--- src/rtl/sap_control_sequencer.sv ---
// rtl/sap_control_sequencer.sv - SAP-U microcoded T-state sequencer with flag register
module sap_control_sequencer #(
    parameter int LAST_STEP = 4
) (
    input  logic       clk,
    input  logic       clr,
    input  logic [3:0] opcode,
    input  logic       carry_in,
    input  logic       zero_in,
    output logic [2:0] step,
    output logic       pc_oe_n,
    output logic       ram_oe_n,
    output logic       ir_oe_n,
    output logic       a_oe_n,
    output logic       alu_oe_n,
    output logic       mar_ld_n,
    output logic       ir_ld_n,
    output logic       a_ld_n,
    output logic       b_ld_n,
    output logic       out_ld_n,
    output logic       ram_we,
    output logic       pc_inc,
    output logic       pc_ld,
    output logic       alu_sub,
    output logic       flag_c,
    output logic       flag_z,
    output logic       halted
);

    localparam logic [3:0] OP_LDA = 4'h1;
    localparam logic [3:0] OP_ADD = 4'h2;
    localparam logic [3:0] OP_SUB = 4'h3;
    localparam logic [3:0] OP_STA = 4'h4;
    localparam logic [3:0] OP_LDI = 4'h5;
    localparam logic [3:0] OP_JMP = 4'h6;
    localparam logic [3:0] OP_JC  = 4'h7;
    localparam logic [3:0] OP_JZ  = 4'h8;
    localparam logic [3:0] OP_OUT = 4'hE;
    localparam logic [3:0] OP_HLT = 4'hF;
    localparam logic [2:0] LAST   = 3'(LAST_STEP);

    logic [2:0] r_step;
    logic       r_flag_c;
    logic       r_flag_z;
    logic       r_halted;

    logic w_pc_oe, w_ram_oe, w_ir_oe, w_a_oe, w_alu_oe;
    logic w_mar_ld, w_ir_ld, w_a_ld, w_b_ld, w_out_ld;
    logic w_ram_we, w_pc_inc, w_pc_ld, w_alu_sub;
    logic w_end, w_hlt, w_flag_ld;

    // Each step drives at most one *_oe by construction; clr low or halt masks everything.
    always_comb begin
        w_pc_oe   = 1'b0;
        w_ram_oe  = 1'b0;
        w_ir_oe   = 1'b0;
        w_a_oe    = 1'b0;
        w_alu_oe  = 1'b0;
        w_mar_ld  = 1'b0;
        w_ir_ld   = 1'b0;
        w_a_ld    = 1'b0;
        w_b_ld    = 1'b0;
        w_out_ld  = 1'b0;
        w_ram_we  = 1'b0;
        w_pc_inc  = 1'b0;
        w_pc_ld   = 1'b0;
        w_alu_sub = 1'b0;
        w_end     = 1'b1;
        w_hlt     = 1'b0;
        w_flag_ld = 1'b0;
        if (clr && !r_halted) begin
            case (r_step)
                3'd0: begin
                    w_pc_oe  = 1'b1;
                    w_mar_ld = 1'b1;
                    w_end    = 1'b0;
                end
                3'd1: begin
                    w_ram_oe = 1'b1;
                    w_ir_ld  = 1'b1;
                    w_pc_inc = 1'b1;
                    w_end    = 1'b0;
                end
                3'd2: begin
                    case (opcode)
                        OP_LDA, OP_ADD, OP_SUB, OP_STA: begin
                            w_ir_oe  = 1'b1;
                            w_mar_ld = 1'b1;
                            w_end    = 1'b0;
                        end
                        OP_LDI: begin
                            w_ir_oe = 1'b1;
                            w_a_ld  = 1'b1;
                        end
                        OP_JMP: begin
                            w_ir_oe = 1'b1;
                            w_pc_ld = 1'b1;
                        end
                        OP_JC: begin
                            w_ir_oe = r_flag_c;
                            w_pc_ld = r_flag_c;
                        end
                        OP_JZ: begin
                            w_ir_oe = r_flag_z;
                            w_pc_ld = r_flag_z;
                        end
                        OP_OUT: begin
                            w_a_oe   = 1'b1;
                            w_out_ld = 1'b1;
                        end
                        OP_HLT:  w_hlt = 1'b1;
                        default: ;
                    endcase
                end
                3'd3: begin
                    case (opcode)
                        OP_LDA: begin
                            w_ram_oe = 1'b1;
                            w_a_ld   = 1'b1;
                        end
                        OP_ADD, OP_SUB: begin
                            w_ram_oe  = 1'b1;
                            w_b_ld    = 1'b1;
                            w_alu_sub = (opcode == OP_SUB);
                            w_end     = 1'b0;
                        end
                        OP_STA: begin
                            w_a_oe   = 1'b1;
                            w_ram_we = 1'b1;
                        end
                        default: ;
                    endcase
                end
                3'd4: begin
                    if (opcode == OP_ADD || opcode == OP_SUB) begin
                        w_alu_oe  = 1'b1;
                        w_a_ld    = 1'b1;
                        w_alu_sub = (opcode == OP_SUB);
                        w_flag_ld = 1'b1;
                    end
                end
                default: ;
            endcase
            if (r_step >= LAST) begin
                w_end = 1'b1;
            end
        end
    end

    always_ff @(posedge clk or negedge clr) begin
        if (!clr) begin
            r_step   <= 3'd0;
            r_flag_c <= 1'b0;
            r_flag_z <= 1'b0;
            r_halted <= 1'b0;
        end else if (r_halted) begin
            r_step <= 3'd0;
        end else begin
            r_step <= w_end ? 3'd0 : r_step + 3'd1;
            if (w_flag_ld) begin
                r_flag_c <= carry_in;
                r_flag_z <= zero_in;
            end
            if (w_hlt) begin
                r_halted <= 1'b1;
            end
        end
    end

    assign step     = r_step;
    assign flag_c   = r_flag_c;
    assign flag_z   = r_flag_z;
    assign halted   = r_halted;
    assign pc_oe_n  = ~w_pc_oe;
    assign ram_oe_n = ~w_ram_oe;
    assign ir_oe_n  = ~w_ir_oe;
    assign a_oe_n   = ~w_a_oe;
    assign alu_oe_n = ~w_alu_oe;
    assign mar_ld_n = ~w_mar_ld;
    assign ir_ld_n  = ~w_ir_ld;
    assign a_ld_n   = ~w_a_ld;
    assign b_ld_n   = ~w_b_ld;
    assign out_ld_n = ~w_out_ld;
    assign ram_we   = w_ram_we;
    assign pc_inc   = w_pc_inc;
    assign pc_ld    = w_pc_ld;
    assign alu_sub  = w_alu_sub;

endmodule
--- config.mk ---
export PLATFORM = asap7
export DESIGN_NAME = sap_control_sequencer
export DESIGN_NICKNAME = d
export VERILOG_FILES = /design/src/rtl/sap_control_sequencer.sv
export SDC_FILE = /design/constraint.sdc
export NUM_CORES = 1
export LEC_CHECK = 0
export ABC_AREA = 1
export BUFFER_PORTS_ARGS = -buffer_cell BUFx2_ASAP7_75t_R
export CAP_MARGIN = 20
export CORE_MARGIN = 1
export CORE_UTILIZATION = 51
export CORNER = TC
export CTS_BUF_LIST = BUFx16f_ASAP7_75t_R
export DETAILED_ROUTE_END_ITERATION = 10
export PLACE_DENSITY = 0.89
export SLEW_MARGIN = 10
export SYNTH_ARGS = -nofsm -noshare
export SYNTH_HDL_FRONTEND = slang
export SYNTH_SLANG_ARGS = --single-unit
--- constraint.sdc ---
# times in ps, capacitances in fF
create_clock -name clk -period 380 [get_ports clk]
set_clock_uncertainty 20 [all_clocks]
set_input_delay 95 -clock clk [delete_from_list [all_inputs] [get_ports clk]]
set_output_delay 95 -clock clk [all_outputs]
set_load 1 [all_outputs]
* Yosys cells after proc, flatten, opt, wreduce, memory -nomap -nowiden
Cells that the tools add are included.
Word-level totals: register bits 6, output and inout bits 20
Operators by class: $add $sub $neg 1, magnitude comparators 1, equal/unequal tests 14, muxes and demuxes 50, bitwise logic cells 11, reduce and logical (&&, ||, !) cells 10
Operators by type and width (count):
- two-way mux 1 bit | 40
- equality test 4 x 3 -> 1 bit, second input constant | 4
- equality test 4 bit, second input constant | 3
- one-hot mux 1 bit (3 select lines) | 4
- inverter 1 bit | 11
- equality test 4 x 2 -> 1 bit, second input constant | 2
- one-hot mux 1 bit (2 select lines) | 4
- equality test 3 x 2 -> 1 bit, second input constant | 2
- two-way mux 3 bit | 2
- OR reduction 6 bit | 1
- equality test 4 x 1 -> 1 bit, second input constant | 1
- OR reduction 2 bit | 2
- OR reduction 4 bit | 1
- adder 3 x 1 -> 3 bit, second input constant | 1
- equality test 3 x 1 -> 1 bit, second input constant | 1
- equality test 3 bit, second input constant | 1
- greater-or-equal comparator 3 bit, second input constant | 1
- logical NOT 3 bit | 1
- OR reduction 3 bit | 1
- AND reduction 2 bit | 1
- logical AND 1 bit | 1
- logical NOT 1 bit | 1
- logical OR 1 bit | 1

* Logic depth before layout (Yosys ltp)
Gate-level depths: netlist (run 1).
depth in word-level cells 8, mapped depth 7, gate-level depth less buffers 6

* Worst setup path after synthesis (run 1)
OpenSTA, ideal clock, no wires.
path kind input to output, start point in opcode[0], end point out a_ld_n, arrival 207.1 ps, slack 57.9 ps, stages 7, path buffers 1, cells stage by stage BUFx3 > INVx1 > NOR2x1 > AND2x2 > NAND2x1 > NAND2x1 > NOR2x1
Between the ends: longest elaborated chain between the ends 6
RTL lines:
- from (decl) | line 7 | input logic [3:0] opcode,
- equality test 4 x 2 -> 1 bit | line 135 | if (opcode == OP_ADD || opcode == OP_SUB) begin
- logical OR 1 bit | line 135
- two-way mux 1 bit | line 135
- one-hot mux 1 bit (3 select lines) * | line 72 | case (r_step)
- two-way mux 1 bit * | line 71 | if (clr && !r_halted) begin
- inverter 1 bit * | line 181 | assign a_ld_n = ~w_a_ld;
- to (decl) | line 18 | output logic a_ld_n,
Mark *: on every way between the ends. The rest lies on a longest branch, timed or not.

* Final worst setup path (run 1)
start point reg r_halted (netlist: halted), end point out a_ld_n
Between the ends: longest elaborated chain between the ends 4
RTL lines:
- from (decl) | line 45 | logic r_halted;
- from (signal assigned) | line 155 | r_halted <= 1'b0;
- from (signal assigned) | line 165 | r_halted <= 1'b1;
- logical NOT 1 bit | line 71
- logical AND 1 bit | line 71
- two-way mux 1 bit | line 71
- inverter 1 bit | line 181
Every way passes these cells.

==> results of run 1 <==
power by group through the flow:
| stage | Clock, mW | Sequential, mW | Combinational, mW |
|---|---|---|---|
| after global routing | 0.0675 | 0.0111 | 0.00999 |
| after CTS | 0.0660 | 0.0112 | 0.00957 |
| after floorplan | 0 | 0.0113 | 0.00683 |
| after global placement | 0 | 0.0113 | 0.00942 |
| final | 0.0652 | 0.0112 | 0.00954 |
| after detailed placement | 0 | 0.0113 | 0.00955 |
layout make-up:
cell class	count	share of cell area, %
multi-input combinational	64	50.4
inverter	17	5.63
timing repair buffer	30	14.6
clock buffer	3	6.30
sequential	6	14.9
tap	34	6.49
tie	6	1.72
registers in the layout (all words and copies together) (netlist names):
register  cells
step          3
flag_c        1
flag_z        1
halted        1
critical path: cells and delay by family (launching register included):
kind                   cells  cell delay, ps
buffers and inverters      2              45
DFF                        1              81
and+or+nand+nor            4              90
cells by family after synthesis:
| group | synth area share [%] |
|---|---|
| compound gates | 8.55 |
| buf+inv | 11.0 |
| flops | 20.2 |
| other cells | 0.389 |
| simple gates | 59.8 |
final timing paths:
path | from | to | depth (start not counted)
max in group asynchronous | clr | step[1] | 2
max | halted | a_ld_n | 6
min | halted | halted | 1
min reg2reg | halted | halted | 1
min in group asynchronous | clr | halted | 2
max reg2reg | halted | flag_z | 5
placed cells by master, fill, tap and decap left out, drive strengths merged:
| cell type | instances |
|---|---|
| AND2 | 3 |
| AO21 | 1 |
| AOI21 | 2 |
| AOI211 | 1 |
| BUF | 33 |
| DFFASRHQN | 6 |
| INV | 17 |
| NAND2 | 23 |
| NAND3 | 9 |
| NOR2 | 17 |
| NOR3 | 3 |
| OAI21 | 4 |
| OR3 | 1 |
| TIEHI | 6 |
metal layers:
metal  routed length (um)  global-route usage (%)  vias to the layer above
M1                      -                       -                      336
M2                     63                    11.3                      423
M3                     99                    11.4                       43
M4                     19                    2.72                       20
M5                     14                    3.68                        0
M6                      0                       0                        0
M7                      0                       0                        -
repair_timing:
item / in CTS / in global routing
hold endpoints to repair: 0 / 0
endpoints found under the setup margin: 0 / 1
setup buffers: 0 / 2
==> run_summary.xml, run 1 <==
<?xml version="1.0" encoding="UTF-8"?>
<metrics>
  <group name="power">
    <metric name="power_density" unit="nW/um^2">5620</metric>
    <metric name="power" unit="mW">0.0859</metric>
    <metric name="sw_share" unit="%">20.6</metric>
    <metric name="seqPwrFrac" unit="%">13.0</metric>
    <metric name="power.ir.vdd_worst" unit="mV">1.93</metric>
    <metric name="power.switching" unit="mW">0.0177</metric>
    <metric name="share_comb_of_total_power" unit="%">11.1</metric>
    <metric name="internal_power" unit="mW">0.0682</metric>
    <metric name="total_leakage_power" unit="nW">13.2</metric>
    <metric name="p_clk_share" unit="%">75.9</metric>
  </group>
  <group name="sta">
    <metric name="final.period_utilization" unit="%">96.4</metric>
    <metric name="slew-limit-headroom" unit="%">76.5</metric>
    <metric name="worst_slew_pin_slew" unit="ps">75.2</metric>
    <metric name="timing.final.ws_setup" unit="ps">13.8</metric>
    <metric name="fin_worst_hold_slack" unit="ps">54.6</metric>
    <metric name="setup_total_negative_slack" unit="ps">0</metric>
    <metric name="report.final.hold_viol_count" unit="">0</metric>
    <metric name="final_setup_viols" unit="">0</metric>
    <metric name="finalMaxSlewViolations" unit="">0</metric>
    <metric name="max_clock_freq" unit="MHz">2730</metric>
    <metric name="finalCriticalPeriod" unit="ps">366</metric>
    <metric name="setup_repair_after_global_routing_missed_its_margin" unit="">no</metric>
  </group>
  <group name="cts">
    <metric name="cts.sinks" unit="">6</metric>
    <metric name="cts.path.max_buffers" unit="">2</metric>
    <metric name="cts_inserted_buffers" unit="">3</metric>
    <metric name="worst_setup_hold_path_clk_slew" unit="ps">7</metric>
    <metric name="cts-htree-levels" unit="">1</metric>
    <metric name="insertion_delay" unit="ps">34</metric>
    <metric name="cts_hold_buf" unit="">0</metric>
    <metric name="cts-root-buf" unit="">BUFx16f</metric>
    <metric name="cts_resized" unit="">0</metric>
    <metric name="tritoncts_clock_tree" unit="">built</metric>
  </group>
  <group name="outcome">
    <metric name="run_status" unit="">finished, final reports clean</metric>
  </group>
  <group name="final_layout">
    <metric name="antenna_cells" unit="">0</metric>
    <metric name="area.growth.synth_to_final" unit="%">35.7</metric>
    <metric name="final_net_count" unit="">136</metric>
    <metric name="regArea" unit="sq um">2.27</metric>
    <metric name="final_standard_cell_area_without_fillers" unit="sq um">15.3</metric>
    <metric name="num-fill-cells" unit="">117</metric>
    <metric name="final_core_util" unit="%">71.7</metric>
    <metric name="multiInputGateArea" unit="sq um">7.70</metric>
    <metric name="final_layout_size_suffix_gt1_share" unit="%">44.4</metric>
    <metric name="final_cells" unit="">160</metric>
  </group>
  <group name="placed_design">
    <metric name="dp_slack" unit="ps">23.5</metric>
    <metric name="number_of_instances_in_the_placed_design" unit="">155</metric>
    <metric name="portBuffers" unit="">27</metric>
    <metric name="dp_hpwl" unit="um">172</metric>
    <metric name="globalplace.congestion" unit="">0.481</metric>
    <metric name="placedInstanceArea" unit="sq um">14.1</metric>
  </group>
  <group name="global_routing">
    <metric name="wire_length_of_the_first_global_routing_pass" unit="um">327</metric>
    <metric name="grt_pass1_vias" unit="">796</metric>
    <metric name="grt_use_total" unit="%">5.87</metric>
    <metric name="pin_count_of_the_biggest_net_entering_global_routing" unit="">8</metric>
    <metric name="grt.overflow.total" unit="">0</metric>
  </group>
  <group name="floorplan">
    <metric name="die_height" unit="um">6.70</metric>
    <metric name="initial_core_util" unit="%">52.8</metric>
    <metric name="die_w" unit="um">6.70</metric>
    <metric name="die_area" unit="sq um">44.8</metric>
    <metric name="top_level_ports" unit="">28</metric>
    <metric name="floorplan.rows" unit="">17</metric>
    <metric name="core_area" unit="sq um">21.3</metric>
  </group>
  <group name="synthesis">
    <metric name="yosys_register_bits" unit="">6</metric>
    <metric name="synth_top_cell_area_share" unit="%">20.2</metric>
    <metric name="yosys_most_used_dff" unit="">DFFASRHQNx1</metric>
    <metric name="average_size_of_a_mapped_cell" unit="sq um">0.124</metric>
    <metric name="synth_area" unit="sq um">11.3</metric>
    <metric name="synth_top_area_cell" unit="">DFFASRHQNx1</metric>
    <metric name="synthCells" unit="">91</metric>
    <metric name="ys_top_cells_by_count" unit="">NAND2x1, INVx1, NOR2x1</metric>
    <metric name="synth_seq_area_share" unit="%">20.2</metric>
    <metric name="synth-async-reset-ratio" unit="%">100</metric>
    <metric name="yosysWarnings" unit="">1</metric>
    <metric name="leading_cell_types_by_total_area_after_synthesis" unit="">DFFASRHQNx1, NAND2x1, NAND3x1, NOR2x2, NOR2x1</metric>
    <metric name="synthMostInstantiatedCell" unit="">NAND2x1</metric>
    <metric name="yosys.cell_types.count" unit="">21</metric>
  </group>
  <group name="drt">
    <metric name="dr.pass1.iters" unit="">3</metric>
    <metric name="via_count" unit="">822</metric>
    <metric name="antenna_violating_nets_left" unit="">0</metric>
    <metric name="vias_per_cell" unit="">5.14</metric>
    <metric name="first_drt_iteration_drcs" unit="">23</metric>
    <metric name="wl_per_cell" unit="um">1.23</metric>
    <metric name="wirelength" unit="um">196</metric>
    <metric name="drt_drc_violations_left" unit="">0</metric>
  </group>
  <group name="worst_setup_path">
    <metric name="crit_required" unit="ps">265</metric>
    <metric name="crit_path_cell_trace" unit="">NAND2x2, INVx1, NAND3x2, NAND2x1, NOR2x1, BUFx2</metric>
    <metric name="crit_start_category" unit="">register</metric>
    <metric name="crit_path_max_fanout" unit="">4</metric>
    <metric name="crit_arrival" unit="ps">251</metric>
    <metric name="reg2reg_setup_slack" unit="ps">139</metric>
    <metric name="path_class" unit="">reg -&gt; out</metric>
    <metric name="cpPeakStageDelay" unit="ps">81</metric>
    <metric name="end_kind" unit="">output port</metric>
    <metric name="timing.critical_path.slowest_stage_cell" unit="">DFFASRHQNx1</metric>
  </group>
  <group name="job">
    <metric name="maxCapViolations" unit="">0</metric>
  </group>
  <group name="hold_path">
    <metric name="worstHoldPathType" unit="">reg -&gt; reg</metric>
  </group>
</metrics>
No activity file was read; power rests on OpenSTA's default activity.
==> inputs of run 2 (changes only) <==
MAX_ROUTING_LAYER = M5   (was not set)
SETUP_SLACK_MARGIN = 2.0   (was not set)
==> run 2 against run 1 <==
  * Register-to-register slack better by 3 ps
  * Clock power is essentially flat
  * Critical path depth stayed put
  * Utilization increased by 0.41 points
  * First-iteration DRC count down 52%
  * Hold slack worse by 1.2 ps
==> run_summary.xml, run 2 (synthesis gave the netlist of run 1 again) <==
<?xml version="1.0" encoding="UTF-8"?>
<metrics>
  <group name="drt">
    <metric name="dr.pass1.iters" unit="">2</metric>
    <metric name="wl_per_cell" unit="um">1.12</metric>
    <metric name="drt_drc_violations_left" unit="">0</metric>
    <metric name="vias_per_cell" unit="">4.95</metric>
    <metric name="via_count" unit="">797</metric>
    <metric name="wirelength" unit="um">181</metric>
    <metric name="antenna_violating_nets_left" unit="">0</metric>
    <metric name="first_drt_iteration_drcs" unit="">11</metric>
  </group>
  <group name="global_routing">
    <metric name="grt.overflow.total" unit="">0</metric>
    <metric name="grt_pass1_vias" unit="">784</metric>
    <metric name="pin_count_of_the_biggest_net_entering_global_routing" unit="">8</metric>
    <metric name="grt_use_total" unit="%">7.06</metric>
    <metric name="wire_length_of_the_first_global_routing_pass" unit="um">310</metric>
  </group>
  <group name="power">
    <metric name="power.switching" unit="mW">0.0176</metric>
    <metric name="internal_power" unit="mW">0.0682</metric>
    <metric name="power_density" unit="nW/um^2">5590</metric>
    <metric name="sw_share" unit="%">20.5</metric>
    <metric name="power.ir.vdd_worst" unit="mV">2.16</metric>
    <metric name="seqPwrFrac" unit="%">13.0</metric>
    <metric name="total_leakage_power" unit="nW">13.5</metric>
    <metric name="share_comb_of_total_power" unit="%">11.1</metric>
    <metric name="p_clk_share" unit="%">76.0</metric>
  </group>
  <group name="floorplan">
    <metric name="die_height" unit="um">6.70</metric>
    <metric name="top_level_ports" unit="">28</metric>
    <metric name="die_area" unit="sq um">44.8</metric>
    <metric name="floorplan.rows" unit="">17</metric>
    <metric name="initial_core_util" unit="%">52.8</metric>
    <metric name="die_w" unit="um">6.70</metric>
    <metric name="core_area" unit="sq um">21.3</metric>
  </group>
  <group name="sta">
    <metric name="setup_total_negative_slack" unit="ps">0</metric>
    <metric name="setup_repair_after_global_routing_missed_its_margin" unit="">no</metric>
    <metric name="timing.final.ws_setup" unit="ps">16.7</metric>
    <metric name="slew-limit-headroom" unit="%">76.2</metric>
    <metric name="report.final.hold_viol_count" unit="">0</metric>
    <metric name="max_clock_freq" unit="MHz">2750</metric>
    <metric name="worst_slew_pin_slew" unit="ps">76.2</metric>
    <metric name="final.period_utilization" unit="%">95.6</metric>
    <metric name="final_setup_viols" unit="">0</metric>
    <metric name="finalMaxSlewViolations" unit="">0</metric>
    <metric name="finalCriticalPeriod" unit="ps">363</metric>
  </group>
  <group name="cts">
    <metric name="insertion_delay" unit="ps">34</metric>
    <metric name="cts_resized" unit="">0</metric>
    <metric name="cts-htree-levels" unit="">1</metric>
    <metric name="worst_setup_hold_path_clk_slew" unit="ps">7</metric>
    <metric name="cts_inserted_buffers" unit="">3</metric>
    <metric name="cts.path.max_buffers" unit="">2</metric>
    <metric name="tritoncts_clock_tree" unit="">built</metric>
    <metric name="cts.repair_timing.setup_buffer_count" unit="">0</metric>
    <metric name="cts.sinks" unit="">6</metric>
    <metric name="cts_hold_buf" unit="">0</metric>
    <metric name="cts-root-buf" unit="">BUFx16f</metric>
  </group>
  <group name="worst_setup_path">
    <metric name="crit_path_max_fanout" unit="">4</metric>
    <metric name="crit_arrival" unit="ps">248</metric>
    <metric name="r2r.worst_path.cells" unit="">5</metric>
    <metric name="crit_start_category" unit="">register</metric>
    <metric name="path_class" unit="">reg -&gt; out</metric>
    <metric name="crit_required" unit="ps">265</metric>
    <metric name="end_kind" unit="">output port</metric>
  </group>
  <group name="final_layout">
    <metric name="layout.cells.most_common_list" unit="">BUFx2, NAND2x1, INVx1, NOR2x1</metric>
    <metric name="final_net_count" unit="">137</metric>
    <metric name="largest_register_ff_count" unit="">3</metric>
    <metric name="final_layout_size_suffix_gt1_share" unit="%">44.9</metric>
    <metric name="area.growth.synth_to_final" unit="%">36.5</metric>
    <metric name="commonest_non_fill_non_tap_cell_in_the_layout" unit="">BUFx2</metric>
    <metric name="num-fill-cells" unit="">102</metric>
    <metric name="multiInputGateArea" unit="sq um">7.70</metric>
    <metric name="antenna_cells" unit="">0</metric>
    <metric name="regArea" unit="sq um">2.27</metric>
    <metric name="final_standard_cell_area_without_fillers" unit="sq um">15.4</metric>
  </group>
  <group name="placed_design">
    <metric name="globalplace.congestion" unit="">0.489</metric>
    <metric name="dp_slack" unit="ps">24.3</metric>
    <metric name="placedInstanceArea" unit="sq um">14.1</metric>
    <metric name="dp_hpwl" unit="um">168</metric>
    <metric name="portBuffers" unit="">27</metric>
  </group>
  <group name="hold_path">
    <metric name="hold-path-cell-count" unit="">1</metric>
    <metric name="worstHoldPathType" unit="">reg -&gt; reg</metric>
  </group>
  <group name="job">
    <metric name="maxCapViolations" unit="">0</metric>
  </group>
  <group name="outcome">
    <metric name="run_status" unit="">finished, final reports clean</metric>
  </group>
</metrics>
## run 2: cell types whose count changed in the layout (fill, tap and decap cells not counted), sizes merged
cell	change
BUF	+1
## run 2: final timing paths
path / endpoint / slack [ps] / from
setup / recovery: a_ld_n / 17 / halted
hold / removal: halted / 53 / halted
setup reg to reg: flag_z / 142 / halted
hold reg to reg: halted / 53 / halted
max in group asynchronous: step[1] / 264 / clr
min in group asynchronous: halted / 57 / clr
## run 2: power groups by stage
stage / combinational, mW / sequential [mW] / clock, mW
2_1_floorplan: 0.00683 / 0.0113 / 0
3_3_place_gp: 0.00942 / 0.0113 / 0
3_5_place_dp: 0.00952 / 0.0113 / 0
4_1_cts: 0.00954 / 0.0112 / 0.0659
5_1_grt: 0.00997 / 0.0111 / 0.0664
6_report: 0.00949 / 0.0112 / 0.0652
## run 2: layer usage
layer  vias to the layer above  wire length, um  part of all wire (%)  track usage, %
M7                           -                0                     0               -
M4                          18               13                   7.2            1.36
M2                         401               67                    37            11.3
M5                           0               15                   8.3            3.38
M6                           0                0                     0               -
M1                         338                -                     -               -
M3                          40               84                    46            10.6
## run 2: critical path: stages (launching register included)
cell	delay, ps
DFFASRHQNx1	80
NAND2x2	35
INVx1	26
NAND3x2	30
NAND2x1	14
NOR2x1	10
BUFx2	19
## run 2: cell type report
class                   instances  share of cell area [%]
clock buffers                   3                    6.26
tie cells                       6                    1.71
repair buffers                 31                    15.1
flip-flops and latches          6                    14.8
multi-input cells              64                    50.1
inverters                      17                    5.60
well taps                      34                    6.45
## run 2: stage by stage
stage / cells / util, % / power, mW / hold WS (ps)
global placement: 155 / 66.3 / 0.0207 / 52.1
global route: 161 / 72.1 / 0.0875 / 56.3
floorplan: 96 / - / 0.0181 / 47.9
detailed placement: 155 / 66.3 / 0.0208 / 53.4
finish: 161 / 72.1 / 0.0858 / 53.4
CTS: 158 / 70.9 / 0.0866 / 53.4
==> inputs of run 3 (changes only) <==
==> constraint.sdc (replaced) <==
# times in ps, capacitances in fF
create_clock -name clk -period 380 [get_ports clk]
set_clock_uncertainty 20 [all_clocks]
set_input_delay 0 -clock clk [delete_from_list [all_inputs] [get_ports clk]]
set_output_delay 0 -clock clk [all_outputs]
set_load 1 [all_outputs]
==> run 3 against run 2 <==
  * Clock power is 0.6% higher
  * Sequential share of layout area fell by 0.36 points
  * Die area did not move
  * Fmax is 30% higher
  * Cell count rose by 3.7%
  * Critical path type unchanged
  * Critical endpoint is now a_oe_n
  * Highest routed layer unchanged
==> run_summary.xml, run 3 (synthesis gave the netlist of run 1 again) <==
<?xml version="1.0" encoding="UTF-8"?>
<metrics>
  <group name="sta">
    <metric name="final_setup_viols" unit="">0</metric>
    <metric name="finalCriticalPeriod" unit="ps">280</metric>
    <metric name="setup_total_negative_slack" unit="ps">0</metric>
    <metric name="final.period_utilization" unit="%">73.6</metric>
    <metric name="slew-limit-headroom" unit="%">76.6</metric>
    <metric name="finalMaxSlewViolations" unit="">0</metric>
    <metric name="setup_repair_after_global_routing_missed_its_margin" unit="">no</metric>
    <metric name="worst_slew_pin_slew" unit="ps">74.9</metric>
    <metric name="max_clock_freq" unit="MHz">3580</metric>
    <metric name="report.final.hold_viol_count" unit="">0</metric>
  </group>
  <group name="drt">
    <metric name="drt_drc_violations_left" unit="">0</metric>
    <metric name="dr.pass1.iters" unit="">2</metric>
    <metric name="wirelength" unit="um">200</metric>
    <metric name="antenna_violating_nets_left" unit="">0</metric>
    <metric name="vias_per_cell" unit="">5.01</metric>
    <metric name="via_count" unit="">837</metric>
    <metric name="first_drt_iteration_drcs" unit="">6</metric>
    <metric name="wl_per_cell" unit="um">1.20</metric>
  </group>
  <group name="cts">
    <metric name="cts-htree-levels" unit="">1</metric>
    <metric name="cts.path.max_buffers" unit="">2</metric>
    <metric name="worst_setup_hold_path_clk_slew" unit="ps">7</metric>
    <metric name="cts.sinks" unit="">6</metric>
    <metric name="cts_inserted_buffers" unit="">3</metric>
    <metric name="tritoncts_clock_tree" unit="">built</metric>
    <metric name="insertion_delay" unit="ps">34</metric>
    <metric name="cts.repair_timing.setup_buffer_count" unit="">0</metric>
    <metric name="cts-root-buf" unit="">BUFx16f</metric>
  </group>
  <group name="worst_setup_path">
    <metric name="end_kind" unit="">output port</metric>
    <metric name="logic_depth_of_the_worst_path_buffers_included" unit="">6</metric>
    <metric name="reg2reg_setup_slack" unit="ps">145</metric>
    <metric name="crit_required" unit="ps">360</metric>
    <metric name="crit_path_max_fanout" unit="">4</metric>
    <metric name="setup.worst_path.start" unit="">step[2]</metric>
    <metric name="worst_path_dominant_cell_family" unit="">simple AND/OR/NAND/NOR gates</metric>
    <metric name="r2r.worst_path.cells" unit="">5</metric>
    <metric name="cpPeakStageDelay" unit="ps">84</metric>
    <metric name="path_class" unit="">reg -&gt; out</metric>
    <metric name="crit_path_cell_trace" unit="">NAND3x1, NOR2x2, NAND2x1, INVx2, AOI21x1, BUFx2</metric>
    <metric name="crit_start_category" unit="">register</metric>
    <metric name="crit_arrival" unit="ps">260</metric>
    <metric name="r2r-start" unit="">step[0]</metric>
    <metric name="rr_endpoint" unit="">flag_z</metric>
    <metric name="endpoint" unit="">a_oe_n</metric>
    <metric name="timing.critical_path.slowest_stage_cell" unit="">DFFASRHQNx1</metric>
    <metric name="critical_path.n_buffers_inverters" unit="">2</metric>
  </group>
  <group name="global_routing">
    <metric name="wire_length_of_the_first_global_routing_pass" unit="um">345</metric>
    <metric name="grt_pass1_vias" unit="">865</metric>
    <metric name="grt.overflow.total" unit="">0</metric>
    <metric name="pin_count_of_the_biggest_net_entering_global_routing" unit="">8</metric>
    <metric name="grt_use_total" unit="%">8.10</metric>
  </group>
  <group name="floorplan">
    <metric name="top_level_ports" unit="">28</metric>
    <metric name="die_height" unit="um">6.70</metric>
    <metric name="core_area" unit="sq um">21.3</metric>
    <metric name="die_w" unit="um">6.70</metric>
    <metric name="floorplan.rows" unit="">17</metric>
    <metric name="die_area" unit="sq um">44.8</metric>
    <metric name="initial_core_util" unit="%">52.8</metric>
  </group>
  <group name="final_layout">
    <metric name="final_net_count" unit="">143</metric>
    <metric name="commonest_non_fill_non_tap_cell_in_the_layout" unit="">BUFx2</metric>
    <metric name="antenna_cells" unit="">0</metric>
    <metric name="final_layout_size_suffix_gt1_share" unit="%">47.4</metric>
    <metric name="area.growth.synth_to_final" unit="%">39.9</metric>
    <metric name="layout.cells.most_common_list" unit="">BUFx2, NAND2x1, INVx1, NOR2x1</metric>
    <metric name="final_standard_cell_area_without_fillers" unit="sq um">15.7</metric>
    <metric name="largest_register_ff_count" unit="">3</metric>
  </group>
  <group name="power">
    <metric name="share_comb_of_total_power" unit="%">12.6</metric>
    <metric name="internal_power" unit="mW">0.0693</metric>
    <metric name="sw_share" unit="%">21.0</metric>
    <metric name="power.ir.vdd_worst" unit="mV">2.27</metric>
    <metric name="power_density" unit="nW/um^2">5570</metric>
    <metric name="seqPwrFrac" unit="%">12.7</metric>
    <metric name="total_leakage_power" unit="nW">13.4</metric>
    <metric name="p_clk_share" unit="%">74.7</metric>
    <metric name="power.switching" unit="mW">0.0184</metric>
  </group>
  <group name="placed_design">
    <metric name="portBuffers" unit="">27</metric>
    <metric name="globalplace.congestion" unit="">0.495</metric>
    <metric name="placedInstanceArea" unit="sq um">14.1</metric>
    <metric name="dp_hpwl" unit="um">177</metric>
  </group>
  <group name="job">
    <metric name="maxCapViolations" unit="">0</metric>
  </group>
  <group name="hold_path">
    <metric name="worstHoldPathType" unit="">in -&gt; reg</metric>
    <metric name="hold-path-cell-count" unit="">3</metric>
  </group>
  <group name="outcome">
    <metric name="run_status" unit="">finished, final reports clean</metric>
  </group>
</metrics>
-- run 3: cell count changes in the layout (fill, tap and decap cells not counted) --
| cell | previous run | this run |
|---|---|---|
| BUFx2 | 27 | 37 |
| BUFx3 | 4 | 0 |
-- run 3: power groups by stage --
stage          combinational (mW)  sequential (mW)  clock (mW)
2_1_floorplan             0.00683           0.0113           0
3_5_place_dp              0.00932           0.0113           0
4_1_cts                    0.0110           0.0112      0.0661
5_1_grt                    0.0116           0.0111      0.0670
6_report                   0.0110           0.0112      0.0656
3_3_place_gp              0.00915           0.0113           0
-- run 3: final cells by class --
type | instances | area, sq um
fill | 126 | 5.57
tap | 34 | 0.991
multi-input combinational | 64 | 7.70
timing repair buffer | 37 | 2.70
tie | 6 | 0.262
clock buffer | 3 | 0.962
inverter | 17 | 0.860
sequential | 6 | 2.27
-- run 3: routing by layer --
layer | part of all wire, % | wire length (um) | vias up | global-route usage [%]
M5 | 8.5 | 17 | 0 | 4.18
M2 | 32 | 63 | 428 | 11.5
M1 | - | - | 350 | -
M7 | 0 | 0 | - | -
M4 | 9.5 | 19 | 20 | 2.14
M6 | 0 | 0 | 0 | -
M3 | 50 | 99 | 39 | 12.7
-- run 3: worst min-delay path by stage --
stage,start,to,slack [ps]
finish,opcode[1],step[2],2
global route,opcode[1],step[2],4
CTS,opcode[1],step[2],1
detailed placement,clr,flag_c,-19
global placement,clr,flag_z,-19
floorplan,clr,flag_c,-41
-- run 3: worst min-delay path: stages --
cell and delay (ps):
BUFx2 26, NAND2x1 25, NOR2x2 15
-- run 3: what timing repair did --
item                                   CTS  global route
endpoints found under the hold margin    9             0
hold buffers                            10             0
resized for setup                        0             0
-- run 3: through the flow --
stage                     util (%)  hold slack [ps]  std cells  power [mW]  worst slack, ps
after floorplan                  -            -41.2         96      0.0181              152
after global placement        65.9            -19.2        154      0.0204              140
after detailed placement      65.9            -18.9        154      0.0206              137
after CTS                     73.9             1.43        167      0.0883             98.9
after global routing          73.9             4.33        167      0.0897             90.6
final                         73.9             1.67        167      0.0877              100
